--- src/rtl/pd_multi_if.sv ---
// pd_multi_if: serial stream, pattern configuration and detect results of pd_multi.
interface pd_multi_if #(
   parameter int SEQ_LEN = 8,
   parameter int NUM_PAT = 4,
   parameter int CNT_W   = 16
);
   localparam int ID_W = NUM_PAT > 1 ? $clog2(NUM_PAT) : 1;
   logic                       x_i;
   logic                       valid_i;
   logic                       clear_i;
   logic                       overlap_i;
   logic [NUM_PAT*SEQ_LEN-1:0] pat_i;
   logic [NUM_PAT*SEQ_LEN-1:0] mask_i;
   logic [NUM_PAT-1:0]         en_i;
   logic [NUM_PAT-1:0]         hit_o;
   logic                       det_o;
   logic [ID_W-1:0]            hit_id_o;
   logic [CNT_W-1:0]           cnt_o;
   modport master (
      output x_i, valid_i, clear_i, overlap_i, pat_i, mask_i, en_i,
      input  hit_o, det_o, hit_id_o, cnt_o
   );
   modport slave (
      input  x_i, valid_i, clear_i, overlap_i, pat_i, mask_i, en_i,
      output hit_o, det_o, hit_id_o, cnt_o
   );
endinterface

--- src/rtl/pd_multi.sv ---
// pd_multi: sliding-window serial detector against NUM_PAT masked runtime patterns.
// Define PD_MATCH_CNT_EN to build the saturating match counter; otherwise cnt_o is 0.
module pd_multi #(
   parameter int SEQ_LEN = 8,
   parameter int NUM_PAT = 4,
   parameter int CNT_W   = 16
) (
   input logic       clk,
   input logic       reset,
   pd_multi_if.slave bus
);
   localparam int ID_W = NUM_PAT > 1 ? $clog2(NUM_PAT) : 1;
   localparam int FW   = $clog2(SEQ_LEN);
   logic [SEQ_LEN-1:0] sr, w;
   logic [FW-1:0]      fill;
   logic               full;
   logic [NUM_PAT-1:0] match, hit;
   logic [ID_W-1:0]    id, hit_id;
   logic               det;
   assign w    = {sr[SEQ_LEN-2:0], bus.x_i};
   assign full = fill == FW'(SEQ_LEN-1);
   always_comb begin
      match = '0;
      for (int k = 0; k < NUM_PAT; k++)
         match[k] = bus.valid_i && full && bus.en_i[k] &&
                    (((w ^ bus.pat_i[k*SEQ_LEN +: SEQ_LEN]) & bus.mask_i[k*SEQ_LEN +: SEQ_LEN]) == '0);
   end
   always_comb begin
      id = '0;
      for (int k = NUM_PAT - 1; k >= 0; k--)
         if (match[k]) id = ID_W'(k);
   end
   // a non-overlapping hit restarts the fill so the next detect needs a fresh window
   always_ff @(posedge clk) begin
      if (reset || bus.clear_i) begin
         sr     <= '0;
         fill   <= '0;
         hit    <= '0;
         det    <= 1'b0;
         hit_id <= '0;
      end else begin
         hit    <= match;
         det    <= |match;
         hit_id <= id;
         if (bus.valid_i) begin
            sr   <= w;
            fill <= (|match && !bus.overlap_i) ? '0 : full ? fill : fill + 1'b1;
         end
      end
   end
   assign bus.hit_o    = hit;
   assign bus.det_o    = det;
   assign bus.hit_id_o = hit_id;
`ifdef PD_MATCH_CNT_EN
   logic [CNT_W-1:0] cnt;
   always_ff @(posedge clk) begin
      if (reset || bus.clear_i) cnt <= '0;
      else if (|match && cnt != '1) cnt <= cnt + 1'b1;
   end
   assign bus.cnt_o = cnt;
`else
   assign bus.cnt_o = '0;
`endif
endmodule

--- src/flat_wrapper.sv ---
// flat-port wrapper written by rule: the top's interface ports become plain ports
module pd_multi_flat 
#(
   parameter int SEQ_LEN = 8,
   parameter int NUM_PAT = 4,
   parameter int CNT_W   = 16
)
  (clk, reset, bus_x_i, bus_valid_i, bus_clear_i, bus_overlap_i, bus_pat_i, bus_mask_i, bus_en_i, bus_hit_o, bus_det_o, bus_hit_id_o, bus_cnt_o);
  pd_multi_if #(.SEQ_LEN(SEQ_LEN), .NUM_PAT(NUM_PAT), .CNT_W(CNT_W)) bus_i ();
  input logic clk;
  input logic reset;
  input wire logic [$bits(bus_i.x_i)-1:0] bus_x_i;
  input wire logic [$bits(bus_i.valid_i)-1:0] bus_valid_i;
  input wire logic [$bits(bus_i.clear_i)-1:0] bus_clear_i;
  input wire logic [$bits(bus_i.overlap_i)-1:0] bus_overlap_i;
  input wire logic [$bits(bus_i.pat_i)-1:0] bus_pat_i;
  input wire logic [$bits(bus_i.mask_i)-1:0] bus_mask_i;
  input wire logic [$bits(bus_i.en_i)-1:0] bus_en_i;
  output wire logic [$bits(bus_i.hit_o)-1:0] bus_hit_o;
  output wire logic [$bits(bus_i.det_o)-1:0] bus_det_o;
  output wire logic [$bits(bus_i.hit_id_o)-1:0] bus_hit_id_o;
  output wire logic [$bits(bus_i.cnt_o)-1:0] bus_cnt_o;
  assign bus_i.x_i = bus_x_i;
  assign bus_i.valid_i = bus_valid_i;
  assign bus_i.clear_i = bus_clear_i;
  assign bus_i.overlap_i = bus_overlap_i;
  assign bus_i.pat_i = bus_pat_i;
  assign bus_i.mask_i = bus_mask_i;
  assign bus_i.en_i = bus_en_i;
  assign bus_hit_o = bus_i.hit_o;
  assign bus_det_o = bus_i.det_o;
  assign bus_hit_id_o = bus_i.hit_id_o;
  assign bus_cnt_o = bus_i.cnt_o;
  pd_multi #(.SEQ_LEN(SEQ_LEN), .NUM_PAT(NUM_PAT), .CNT_W(CNT_W)) u_core (.clk(clk), .reset(reset), .bus(bus_i));
endmodule
--- config.mk ---
export PLATFORM = ihp-sg13g2
export DESIGN_NAME = pd_multi_flat
export DESIGN_NICKNAME = d
export VERILOG_FILES = /design/src/rtl/pd_multi_if.sv /design/src/rtl/pd_multi.sv /design/src/flat_wrapper.sv
export SDC_FILE = /design/constraint.sdc
export NUM_CORES = 1
export LEC_CHECK = 0
export ABC_CLOCK_PERIOD_IN_PS = 1310
export BUFFER_PORTS_ARGS = -buffer_cell sg13g2_buf_2
export CORE_ASPECT_RATIO = 0.9
export CORE_MARGIN = 20
export CORE_UTILIZATION = 45
export DETAILED_ROUTE_END_ITERATION = 7
export MAX_ROUTING_LAYER = Metal4
export PLACE_DENSITY = 0.8
export SLEW_MARGIN = 20
export SYNTH_ARGS = -nofsm -noshare
export SYNTH_HDL_FRONTEND = slang
export SYNTH_SLANG_ARGS = --single-unit
--- constraint.sdc ---
create_clock -name clk -period 1.31 [get_ports clk]
set_input_delay 0.131 -clock clk [delete_from_list [all_inputs] [get_ports clk]]
set_output_delay 0.131 -clock clk [all_outputs]
set_load 0.05 [all_outputs]
# Word level (Yosys, flattened, before mapping)
# Cells that the tools add are included.
# word_totals
reg_bits	17
latch_bits	0
ram_bits	0
rom_bits	0
in_bits	74
out_inout_bits	23
elab_cells	42
n_memories	0
# classes
add_sub_neg	1
mul	0
n_div	0
n_lt_le_gt_ge	0
eq_ne	2
shift	0
muxes	5
bitwise_logic	8
reduce_logical	20
# op_table
op	n
AND 8 bit	4
logical NOT 8 bit	4
XOR 8 bit	4
logical AND 1 bit	10
two-way mux 3 bit	2
two-way mux 2 bit	2
OR reduction 4 bit	1
adder 3 x 1 -> 3 bit, second input constant	1
equality test 3 bit, second input constant	1
OR reduction 3 bit	1
!= test 2 bit, second input constant	1
AND reduction 2 bit	1
OR reduction 2 bit	1
logical NOT 1 bit	1
logical OR 1 bit	1
two-way mux 1 bit	1

# Longest topological paths before layout
# Gate-level depths: netlist (run 1).
# logic_depth
ltp_word	8
ltp_mapped	7
ltp_nobuf	6

# Worst setup path after synthesis (run 1)
# Ideal clock, no wire load.
# synth_path
path_type	reg-to-reg
from	register u_core.sr[0]
to	register u_core.fill[0]
setup_time_ps	122
t_arrival_ps	856
t_required_ps	1188
path_slack_ps	332
stages_incl_launch_ff	8
path_buffers	1
period_less_slack_ps	978
path_cell_list	dfrbpq_1 buf_8 xor2_1 a22oi_1 and4_1 a22oi_1 a21oi_2 nor3_1
# synth_via
elab_chain_cells	8
elab_cells_between_ends	21
classes_between	1 x eq/ne; 1 x mux; 8 x bitwise; 11 x reduce/logical
# synth_rtl
element	line_no	source
start, declared	pd_multi.sv:14	logic [SEQ_LEN-1:0] sr, w;
start signal, assigned	pd_multi.sv:46	sr <= w;
XOR 8 bit	pd_multi.sv:26	(((w ^ bus.pat_i[k*SEQ_LEN +: SEQ_LEN]) & bus.mask_i[k*SEQ_LEN +: SEQ_LEN]) == '0);
AND 8 bit	pd_multi.sv:26	
logical NOT 8 bit	pd_multi.sv:26	
logical AND 1 bit	pd_multi.sv:25	match[k] = bus.valid_i && full && bus.en_i[k] &&
OR reduction 4 bit (*)	pd_multi.sv:47	fill <= (|match && !bus.overlap_i) ? '0 : full ? fill : fill + 1'b1;
logical AND 1 bit (*)	pd_multi.sv:47	
!= test 2 bit (no source line)	n/a	
AND reduction 2 bit (no source line)	n/a	
end signal, assigned	pd_multi.sv:47	
end, declared	pd_multi.sv:15	logic [FW-1:0] fill;
# Mark *: on every way between the ends. The rest lies on a longest branch, timed or not.
# A chain may end at the register's enable or synchronous reset.

# Worst setup path in the final report (run 1)
# layout_path
from	register u_core.sr[0]
to	register u_core.fill[1]
# Same word-level chain as after synthesis.

==> summary.md, run 1 <==
| Metric | Value |
|---|---|
| Status | `finished clean` |
| Crit. End Element | `register` |
| First-pass GRT wire length | `~9.4 mm` |
| PwrDens | `between 300 and 400 nW/µm²` |
| DP HPWL | `between 5 and 6 mm` |
| Critical path class | `reg -> reg` |
| CTS sink count | `17` |
| Fraction of layout cells with a size suffix above 1 | `34.7%` |
| Number of I/O port buffers | `80` |
| Wirelength per Cell | `roughly 26 µm` |
| Diode count | `0` |
| Relative slew slack | `roughly 90%` |
| Largest net degree at the start of global routing | `9` |
| Startpoint Class | `register` |
| Post-CTS Setup Bufs | `0` |
| Via density | `5.10` |
| Initial Util | `between 40% and 50%` |
| Top Ports | `97` |
| Placed insts | `243` |
| Die Ht | `about 110 µm` |
| Fin nets | `roughly 320` |
| Die width | `116 µm` |
| Final period util | `approximately nine tenths` |
| Via count | `about 1300` |
| Worst Tran Pin Value | `roughly 0.19 ns` |
| GRT Util Overall | `slightly below 10%` |
| Synth warn | `1` |
| RSZ-0062 raised after global routing | `false` |
| Hold Crit Class | `in -> reg` |
| Worst path slowest cell | `dfrbpq_1` |
| Max Clk Rate | `834 MHz` |
| GP Congestion | `approximately 0.74` |
| Final Hold Viols | `0` |
| Mapped Cells | `154` |
| Reg2Reg Depth | `6` |
| Synth area leaders | `dfrbpq_1 35%, xor2_1 20%, buf_8 7.0%, a22oi_1 6.9%, buf_1 5.5%` |
| MaxCap Viol Count | `0` |
| Area of the core | `approximately 4900 µm²` |
| Critical R2R Launch | `u_core.sr[0]` |
| Antenna-violating nets left | `0` |
| Skew-Pair Late Insertion Delay | `roughly 0.18 ns` |
| Syn Area/Cell | `about 15 µm²` |
| Total power | `between 1 and 1.5 mW` |
| Critical Path Max Stage Delay | `~0.3 ns` |
| Most common library cell in the layout ignoring fill and taps | `buf_2` |
| Htree depth | `2` |
| Clock skew | `about 0.0052 ns` |
| FP Rows | `17` |
| Routed wire length | `~6.4 mm` |
| Residual DRC count | `0` |
| CTS tree | `built` |
| Clk slew on worst S/H paths | `approximately 0.040 ns` |
| 1st-iter DRT viols | `70` |
| Yosys top cell area share | `a little over a third` |
| Setup TNS Final | `0 ns` |
| Initial antenna violation count | `0` |
| Worst EP arrival | `1.25 ns` |
| Largest area contributor in the netlist | `dfrbpq_1` |
| Router iterations before antenna repair | `4` |
| Crit Path Max Fanout | `6` |
| Mapped cell area | `~2400 µm²` |
| CP required | `roughly 1.4 ns` |
| Reg2reg setup slack | `approximately 0.11 ns` |
| R2r endpoint | `u_core.fill[1]` |
| Clk buf depth | `2` |
| VDD IR-drop max | `approximately 4.2 mV` |
| TAP cells | `0` |
| Area Growth Syn to Fin | `32.5%` |
| Flops & latches, synth | `17` |
| Final min period | `around 1.2 ns` |
| Commonest non-fill, non-tap cells in the layout | `80 x buf_2, 32 x xor2_1, 17 x nand2_1, 17 x dfrbpq_1, 17 x tiehi` |
| CP dominant cell by count | `a22oi_1` |
| Cell Chain, Critical Path | `xor2_1 > a22oi_1 > and4_1 > a22oi_1 > a21oi_2 > nor3_1` |
| Hold path depth | `3` |
| Vias in the first global route | `between 1000 and 1500` |
| Area of the die | `12600 µm²` |
| Hold Path End | `u_core.bus.hit_o[0]` |
| Max-fanout violation count | `0` |
| Synth cell types | `23` |
| Slew Limit Fails | `0` |
| Post-Layout Cell Count | `approximately 250` |
| Lkg Pwr | `approximately 130 nW` |
| Hold Buf Count CTS | `0` |
| WHS | `0.138 ns` |
| Grt ovf | `0` |
| Root Driver | `buf_4` |
| Setup violators final | `0` |
| TritonCTS Buffers | `5` |
| HP Start | `bus_en_i[0]` |
| Post-CTS Resized | `0` |
| Seq/Total Area, Yosys | `35.3%` |
[worst max-delay path by stage]
stage | cells past startpoint | start | end | slack [ns]
after global routing | 6 | u_core.sr[0] | u_core.fill[2] | 0.02
after global placement | 6 | u_core.sr[0] | u_core.fill[0] | 0.15
after CTS | 6 | u_core.sr[3] | u_core.fill[1] | 0.1
after detailed placement | 6 | u_core.sr[3] | u_core.fill[1] | 0.13
after floorplan | 7 | u_core.sr[0] | u_core.fill[0] | 0.33
final | 6 | u_core.sr[0] | u_core.fill[1] | 0.11
[synth_stat cells]
| library cell | n |
|---|---|
| xor2_1 | 32 |
| buf_1 | 18 |
| dfrbpq_1 | 17 |
| nand2_1 | 17 |
| a22oi_1 | 15 |
| a21oi_1 | 12 |
| buf_8 | 7 |
| nand2b_1 | 7 |
| and4_1 | 5 |
| nor2_1 | 4 |
| nor3_1 | 4 |
| a21oi_2 | 2 |
| and2_1 | 2 |
| and3_1 | 2 |
| nand3_1 | 2 |
| nand4_1 | 1 |
| nor2b_1 | 1 |
| nor4_1 | 1 |
| o21ai_1 | 1 |
| or2_1 | 1 |
| tiehi | 1 |
| tielo | 1 |
| xnor2_1 | 1 |
[registers in the layout, indices dropped and copies added (netlist names)]
| signal | flops |
|---|---|
| u_core.bus.hit_o | 4 |
| u_core.sr | 7 |
| u_core.fill | 3 |
| u_core.bus.hit_id_o | 2 |
| u_core.bus.det_o | 1 |
[metrics by stage]
step | util [%] | instance area (µm²) | setup WS [ns]
after floorplan | - | 2580 | 0.332
after global placement | 62.3 | 3040 | 0.148
after detailed placement | 62.3 | 3040 | 0.126
after CTS | 64.1 | 3120 | 0.0975
after global routing | 64.1 | 3120 | 0.0176
final | 64.1 | 3120 | 0.110
[kinds of logic (layout without fill, tap and decap cells)]
kind of cell,Yosys count,in the layout,synth area share (%)
flops,17,17,35.3
other cells,2,33,0.616
simple gates,47,47,18.1
buf+inv,25,91,12.5
compound gates,30,30,13.1
xor+xnor,33,33,20.3
[layout make-up]
class / count / area (µm²)
fill: 260 / 1750
timing repair buffer: 83 / 748
tie: 33 / 240
clock buffer: 5 / 72.6
sequential: 17 / 833
clock inverter: 3 / 16.3
multi-input combinational: 110 / 1220
[metal layers]
layer   vias to the layer above  wire length (µm)  GRT usage [%]
Metal4                        0               141              0
Metal5                        -                 0              -
Metal3                       29              2750           10.4
Metal1                      681                 -              -
Metal2                      571              3510           18.7
[critical path: cells and delay by family (launching register included)]
kind | cells | cell delay (ns)
compound gates | 3 | 0.38
flops | 1 | 0.30
simple gates | 2 | 0.24
xor+xnor | 1 | 0.16
[report_power, final]
part           switching (mW)  internal [mW]  total [mW]
sequential            0.00336          0.705       0.708
combinational           0.111         0.0923       0.203
clock                   0.119          0.147       0.266
Power figures use the tool's default switching activity.
==> run 2: changes to the inputs <==
Settings changed: MAX_ROUTING_LAYER Metal4 to unset.
==> summary.md, run 2 (synthesis results as in run 1) <==
| Metric | Value |
|---|---|
| Filler instances | `260 (unchanged)` |
| RSZ-0062 raised after global routing | `false (unchanged)` |
| Setup violators final | `0 (unchanged)` |
| Antenna-violating nets left | `0 (unchanged)` |
| Cell Chain, Critical Path | `xor2_1 > a22oi_1 > and4_1 > a22oi_1 > a21oi_2 > nor3_1 (unchanged)` |
| Initial antenna violation count | `0 (unchanged)` |
| Die Ht | `109 µm (unchanged)` |
| PwrDens | `377 nW/µm² (about the same)` |
| Status | `finished clean (unchanged)` |
| Router iterations before antenna repair | `4 (unchanged)` |
| Relative slew slack | `92.4% (was 92.3%)` |
| Via density | `5.06 (was 5.10)` |
| CP dominant cell by count | `a22oi_1 (unchanged)` |
| Die width | `116 µm (unchanged)` |
| Critical Path Max Stage Delay | `0.29 ns (was 0.30 ns)` |
| Initial Util | `48.4% (unchanged)` |
| Startpoint Class | `register (unchanged)` |
| Grt ovf | `0 (unchanged)` |
| Clk buf depth | `2 (unchanged)` |
| CTS tree | `built (unchanged)` |
| Post-CTS Setup Bufs | `0 (unchanged)` |
| TAP cells | `0 (unchanged)` |
| Critical R2R Launch | `u_core.sr[0] (unchanged)` |
| Seq pwr share | `60.2% (about the same)` |
| Net Sw Power | `0.232 mW (was 0.233 mW)` |
| Skew-Pair Late Insertion Delay | `0.18 ns (about the same)` |
| Combinational power share | `17.3% (about the same)` |
| Final Hold Viols | `0 (unchanged)` |
| Post-Layout Cell Count | `251 (unchanged)` |
| Fraction of layout cells with a size suffix above 1 | `34.7% (unchanged)` |
| CP required | `1.36 ns (about the same)` |
| MaxCap Viol Count | `0 (unchanged)` |
| Commonest non-fill, non-tap cells in the layout | `80 x buf_2, 32 x xor2_1, 17 x nand2_1, 17 x dfrbpq_1, 17 x tiehi (unchanged)` |
| Crit path from | `u_core.sr[0] (unchanged)` |
| Htree depth | `2 (unchanged)` |
| DP HPWL | `5.70 mm (unchanged)` |
| Internal cell power | `0.944 mW (about the same)` |
| Final period util | `91.7% (was 91.6%)` |
| Switching part of the total power | `19.8% (about the same)` |
| Via count | `1269 (was 1281)` |
| Register bank with the most flops | `u_core.sr (unchanged)` |
| Post-CTS Resized | `0 (unchanged)` |
| Buf/Inv on CP | `0 (unchanged)` |
| Number of I/O port buffers | `80 (unchanged)` |
| Crit Path Max Fanout | `6 (unchanged)` |
| Wirelength per Cell | `25.5 µm (about the same)` |
| Worst Setup EP | `u_core.fill[1] (unchanged)` |
| CP Depth | `6 (unchanged)` |
| Crit. End Element | `register (unchanged)` |
| TritonCTS Buffers | `5 (unchanged)` |
| FP Rows | `17 (unchanged)` |
| Root Driver | `buf_4 (unchanged)` |
| CTS sink count | `17 (unchanged)` |
| Clk pwr share | `22.5% (was 22.6%)` |
| Worst Tran Pin Value | `0.189 ns (was 0.193 ns)` |
| Max-fanout violation count | `0 (unchanged)` |
| Clock skew | `0.00555 ns (was 0.00521 ns)` |
| Setup TNS Final | `0 ns (unchanged)` |
| GRT Util Overall | `7.01% (was 9.77%)` |
| Number of flip-flops in the largest register | `7 (unchanged)` |
| Slew Limit Fails | `0 (unchanged)` |
| Reg2reg setup slack | `0.11 ns (about the same)` |
| Largest net degree at the start of global routing | `9 (unchanged)` |
| R2r endpoint | `u_core.fill[1] (unchanged)` |
| Area of the die | `12600 µm² (unchanged)` |
| Worst path slowest cell | `dfrbpq_1 (unchanged)` |
| Area Growth Syn to Fin | `32.5% (unchanged)` |
| Hold Buf Count CTS | `0 (unchanged)` |
| Placed insts | `243 (unchanged)` |
| Residual DRC count | `0 (unchanged)` |
| Reg2Reg Depth | `6 (unchanged)` |
| Lkg Pwr | `127 nW (unchanged)` |
| Clk slew on worst S/H paths | `0.04 ns (about the same)` |
| Final min period | `1.20 ns (about the same)` |
| Crit path max-delay family | `compound AO/OA/AOI/OAI gates (unchanged)` |
| Diode count | `0 (unchanged)` |
| Hold Crit Class | `in -> reg (unchanged)` |
| Routed wire length | `6.41 mm (was 6.40 mm)` |
| VDD IR-drop max | `4.26 mV (was 4.24 mV)` |
| Worst EP arrival | `1.25 ns (about the same)` |
| GP Congestion | `0.602 (was 0.736)` |
| Fin nets | `324 (unchanged)` |
| Vias in the first global route | `1324 (was 1332)` |
| Max Clk Rate | `833 MHz (was 834 MHz)` |
| Top Ports | `97 (unchanged)` |
| Most common library cell in the layout ignoring fill and taps | `buf_2 (unchanged)` |
| Critical path class | `reg -> reg (unchanged)` |
| 1st-iter DRT viols | `80 (was 70)` |
| First-pass GRT wire length | `9.40 mm (unchanged)` |
| Area of the core | `4870 µm² (unchanged)` |
-- run 2: worst min-delay path by stage --
| stage | start | endpoint | slack [ns] | cells past startpoint |
|---|---|---|---|---|
| CTS | bus_en_i[0] | u_core.bus.hit_o[0] | 0.13 | 3 |
| floorplan | bus_en_i[0] | u_core.bus.hit_o[0] | 0.24 | 2 |
| finish | bus_en_i[0] | u_core.bus.hit_o[0] | 0.14 | 3 |
| detailed placement | u_core.fill[2] | u_core.fill[2] | 0.32 | 2 |
| global route | bus_overlap_i | u_core.fill[0] | 0.13 | 3 |
| global placement | bus_en_i[0] | u_core.bus.hit_o[0] | 0.32 | 3 |
-- run 2: per-stage QoR --
stage | instance area (µm²) | power, mW | setup slack [ns] | hold WS (ns) | utilization [%]
CTS | 3120 | 1.18 | 0.0975 | 0.132 | 64.1
global placement | 3040 | 0.911 | 0.148 | 0.318 | 62.3
finish | 3120 | 1.18 | 0.109 | 0.140 | 64.1
floorplan | 2580 | 0.837 | 0.332 | 0.236 | -
detailed placement | 3040 | 0.915 | 0.126 | 0.323 | 62.3
global route | 3120 | 1.22 | 0.0179 | 0.132 | 64.1
-- run 2: power by group through the flow --
stage	clock (mW)	combinational, mW	sequential [mW]
after floorplan	0	0.123	0.714
after global placement	0	0.195	0.716
after detailed placement	0	0.199	0.716
after CTS	0.273	0.199	0.708
after global routing	0.296	0.219	0.708
final	0.265	0.203	0.708
-- run 2: worst register-to-register path: stages (launching register included) --
cell and delay [ns]:
dfrbpq_1 0.29, xor2_1 0.16, a22oi_1 0.09, and4_1 0.13, a22oi_1 0.17, a21oi_2 0.12, nor3_1 0.11
-- run 2: routing by layer --
metal	wire (µm)	GRT usage (%)	share of wire, %
Metal3	2780	10.4	43
Metal5	0	0	0
Metal4	75	0	1.2
Metal2	3560	18.7	55
-- run 2: area by class of cell --
| type | count | area, µm² | area share [%] |
|---|---|---|---|
| clock buffers | 5 | 72.6 | 2.32 |
| tie cells | 33 | 240 | 7.67 |
| repair buffers | 83 | 748 | 23.9 |
| clock inverters | 3 | 16.3 | 0.523 |
| flip-flops and latches | 17 | 833 | 26.7 |
| multi-input cells | 110 | 1220 | 38.9 |
==> run 3: changes to the inputs <==
Settings changed: BUFFER_PORTS_ARGS -buffer_cell sg13g2_buf_2 to unset, DONT_BUFFER_PORTS set to 1, GPL_TIMING_DRIVEN set to 0, PLACE_DENSITY 0.8 to 0.59.
==> summary.md, run 3 (synthesis results as in run 1) <==
| Metric | Value |
|---|---|
| Wirelength per Cell | `30.8 µm (was 25.5 µm)` |
| Via density | `5.43 (was 5.06)` |
| 1st-iter DRT viols | `47 (was 80)` |
| Combinational power share | `12.7% (was 17.3%)` |
| Post-Layout Cell Count | `196 (was 251)` |
| Clk slew on worst S/H paths | `0.04 ns (about the same)` |
| Commonest non-fill, non-tap cells in the layout | `32 x xor2_1, 21 x buf_1, 17 x nand2_1, 17 x dfrbpq_1, 17 x tiehi (was 80 x buf_2, 32 x xor2_1, 17 x nand2_1, 17 x dfrbpq_1, 17 x tiehi)` |
| Fraction of layout cells with a size suffix above 1 | `7.14% (was 34.7%)` |
| Clock skew | `0.00725 ns (was 0.00555 ns)` |
| Placed insts | `188 (was 243)` |
| R2r endpoint | `u_core.fill[0] (was u_core.fill[1])` |
| Diode count | `0 (unchanged)` |
| Worst Tran Pin Value | `0.226 ns (was 0.189 ns)` |
| Largest net degree at the start of global routing | `9 (unchanged)` |
| Internal cell power | `0.903 mW (was 0.944 mW)` |
| Critical R2R Launch | `u_core.sr[3] (was u_core.sr[0])` |
| Worst EP arrival | `1.21 ns (was 1.25 ns)` |
| GP Congestion | `0.637 (was 0.602)` |
| RSZ-0062 raised after global routing | `false (unchanged)` |
| Placed cell area | `2610 µm² (was 3040 µm²)` |
| Post-CTS Resized | `0 (unchanged)` |
| Status | `finished clean (unchanged)` |
| Die Ht | `109 µm (unchanged)` |
| Worst Setup EP | `u_core.fill[0] (was u_core.fill[1])` |
| Final min period | `1.16 ns (was 1.20 ns)` |
| Skew-Pair Late Insertion Delay | `0.19 ns (was 0.18 ns)` |
| Seq pwr share | `62.6% (was 60.2%)` |
| Net Sw Power | `0.225 mW (was 0.232 mW)` |
| Routed Metal4 length | `95 µm (was 75 µm)` |
| Via count | `1064 (was 1269)` |
| GRT Util Overall | `6.60% (was 7.01%)` |
| Crit path from | `u_core.sr[3] (was u_core.sr[0])` |
| Residual DRC count | `0 (unchanged)` |
| Switching part of the total power | `19.9% (was 19.8%)` |
| MaxCap Viol Count | `0 (unchanged)` |
| Setup TNS Final | `0 ns (unchanged)` |
| Final Hold Viols | `0 (unchanged)` |
| TAP cells | `0 (unchanged)` |
| Startpoint Class | `register (unchanged)` |
| Crit. End Element | `register (unchanged)` |
| Initial antenna violation count | `0 (unchanged)` |
| Grt ovf | `0 (unchanged)` |
| CP required | `1.36 ns (about the same)` |
| CTS sink count | `17 (unchanged)` |
| Die width | `116 µm (unchanged)` |
| Clk buf depth | `2 (unchanged)` |
| Routed Metal2 length | `3.02 mm (was 3.56 mm)` |
| Max-fanout violation count | `0 (unchanged)` |
| Metal3 routed WL | `2.93 mm (was 2.78 mm)` |
| Fin nets | `269 (was 324)` |
| Area of the die | `12600 µm² (unchanged)` |
| Initial Util | `48.4% (unchanged)` |
| Reg2reg setup slack | `0.15 ns (was 0.11 ns)` |
| Routed wire length | `6.05 mm (was 6.41 mm)` |
| DP HPWL | `5.30 mm (was 5.70 mm)` |
| First-pass GRT wire length | `8.63 mm (was 9.40 mm)` |
| Final design area excluding fillers | `2690 µm² (was 3120 µm²)` |
| Crit Path Max Fanout | `6 (unchanged)` |
| Most common library cell in the layout ignoring fill and taps | `xor2_1 (was buf_2)` |
| Number of flip-flops in the largest register | `7 (unchanged)` |
| Critical path class | `reg -> reg (unchanged)` |
| Lkg Pwr | `144 nW (was 127 nW)` |
| Root Driver | `buf_4 (unchanged)` |
| PwrDens | `419 nW/µm² (was 377 nW/µm²)` |
| Hold Crit Class | `in -> reg (unchanged)` |
| Post-CTS Setup Bufs | `0 (unchanged)` |
| Area of the core | `4870 µm² (unchanged)` |
| Hold Buf Count CTS | `0 (unchanged)` |
| Router iterations before antenna repair | `4 (unchanged)` |
| Filler instances | `298 (was 260)` |
| Slew Limit Fails | `0 (unchanged)` |
| Clk pwr share | `24.7% (was 22.5%)` |
| Final period util | `88.4% (was 91.7%)` |
| Max Clk Rate | `863 MHz (was 833 MHz)` |
| Reg2Reg Depth | `7 (was 6)` |
| Area Growth Syn to Fin | `14.2% (was 32.5%)` |
| Antenna-violating nets left | `0 (unchanged)` |
| Top Ports | `97 (unchanged)` |
| FP Rows | `17 (unchanged)` |
| Register bank with the most flops | `u_core.sr (unchanged)` |
| Vias in the first global route | `1127 (was 1324)` |
| Htree depth | `2 (unchanged)` |
| VDD IR-drop max | `2.97 mV (was 4.26 mV)` |
| CTS tree | `built (unchanged)` |
| Total power | `1.13 mW (was 1.18 mW)` |
| TritonCTS Buffers | `5 (unchanged)` |
| Setup violators final | `0 (unchanged)` |
| Number of I/O port buffers | `0 (was 80)` |
| Relative slew slack | `91.0% (was 92.4%)` |
## run 3: cell type report
class / count / area, µm² / area share [%]
Timing Repair Buffer: 3 / 21.8 / 0.808
Multi-Input combinational cell: 110 / 1220 / 45.1
Sequential cell: 17 / 833 / 30.9
Clock buffer: 5 / 72.6 / 2.69
Tie cell: 33 / 240 / 8.89
Buffer: 25 / 296 / 11.0
Clock inverter: 3 / 16.3 / 0.606
## run 3: through the flow
| stage | util [%] | hold slack, ns | setup WS [ns] |
|---|---|---|---|
| finish | 55.3 | 0.0503 | 0.151 |
| global placement | 53.0 | 0.240 | 0.171 |
| detailed placement | 53.5 | 0.246 | 0.0912 |
| CTS | 55.3 | 0.0469 | 0.132 |
| global route | 55.3 | 0.0424 | 0.0415 |
| floorplan | - | 0.236 | 0.332 |
## run 3: power groups by stage
stage	sequential, mW	combinational (mW)	clock, mW
after floorplan	0.714	0.123	0
after global placement	0.714	0.134	0
after detailed placement	0.715	0.138	0
after CTS	0.706	0.139	0.284
after global routing	0.706	0.157	0.302
final	0.706	0.144	0.279
## run 3: layer usage
metal | up-vias | track usage [%] | share of wire, %
Metal5 | - | 0 | 0
Metal4 | 0 | 0 | 1.6
Metal3 | 19 | 11.3 | 49
Metal2 | 475 | 15.7 | 50
Metal1 | 570 | - | -
## run 3: worst max-delay path: stages (launching register included)
cell and delay, ns:
dfrbpq_1 0.19, buf_8 0.09, xor2_1 0.10, a22oi_1 0.10
and4_1 0.14, a22oi_1 0.16, a21oi_2 0.12, nor3_1 0.12
## run 3: worst min path at each step
stage	cells after the start	from	to	slack (ns)
floorplan	2	bus_en_i[0]	u_core.bus.hit_o[0]	0.24
global placement	2	bus_en_i[0]	u_core.bus.hit_o[0]	0.24
detailed placement	2	bus_en_i[0]	u_core.bus.hit_o[0]	0.25
CTS	2	bus_en_i[0]	u_core.bus.hit_o[0]	0.05
global route	2	bus_en_i[0]	u_core.bus.hit_o[0]	0.04
finish	2	bus_en_i[0]	u_core.bus.hit_o[0]	0.05
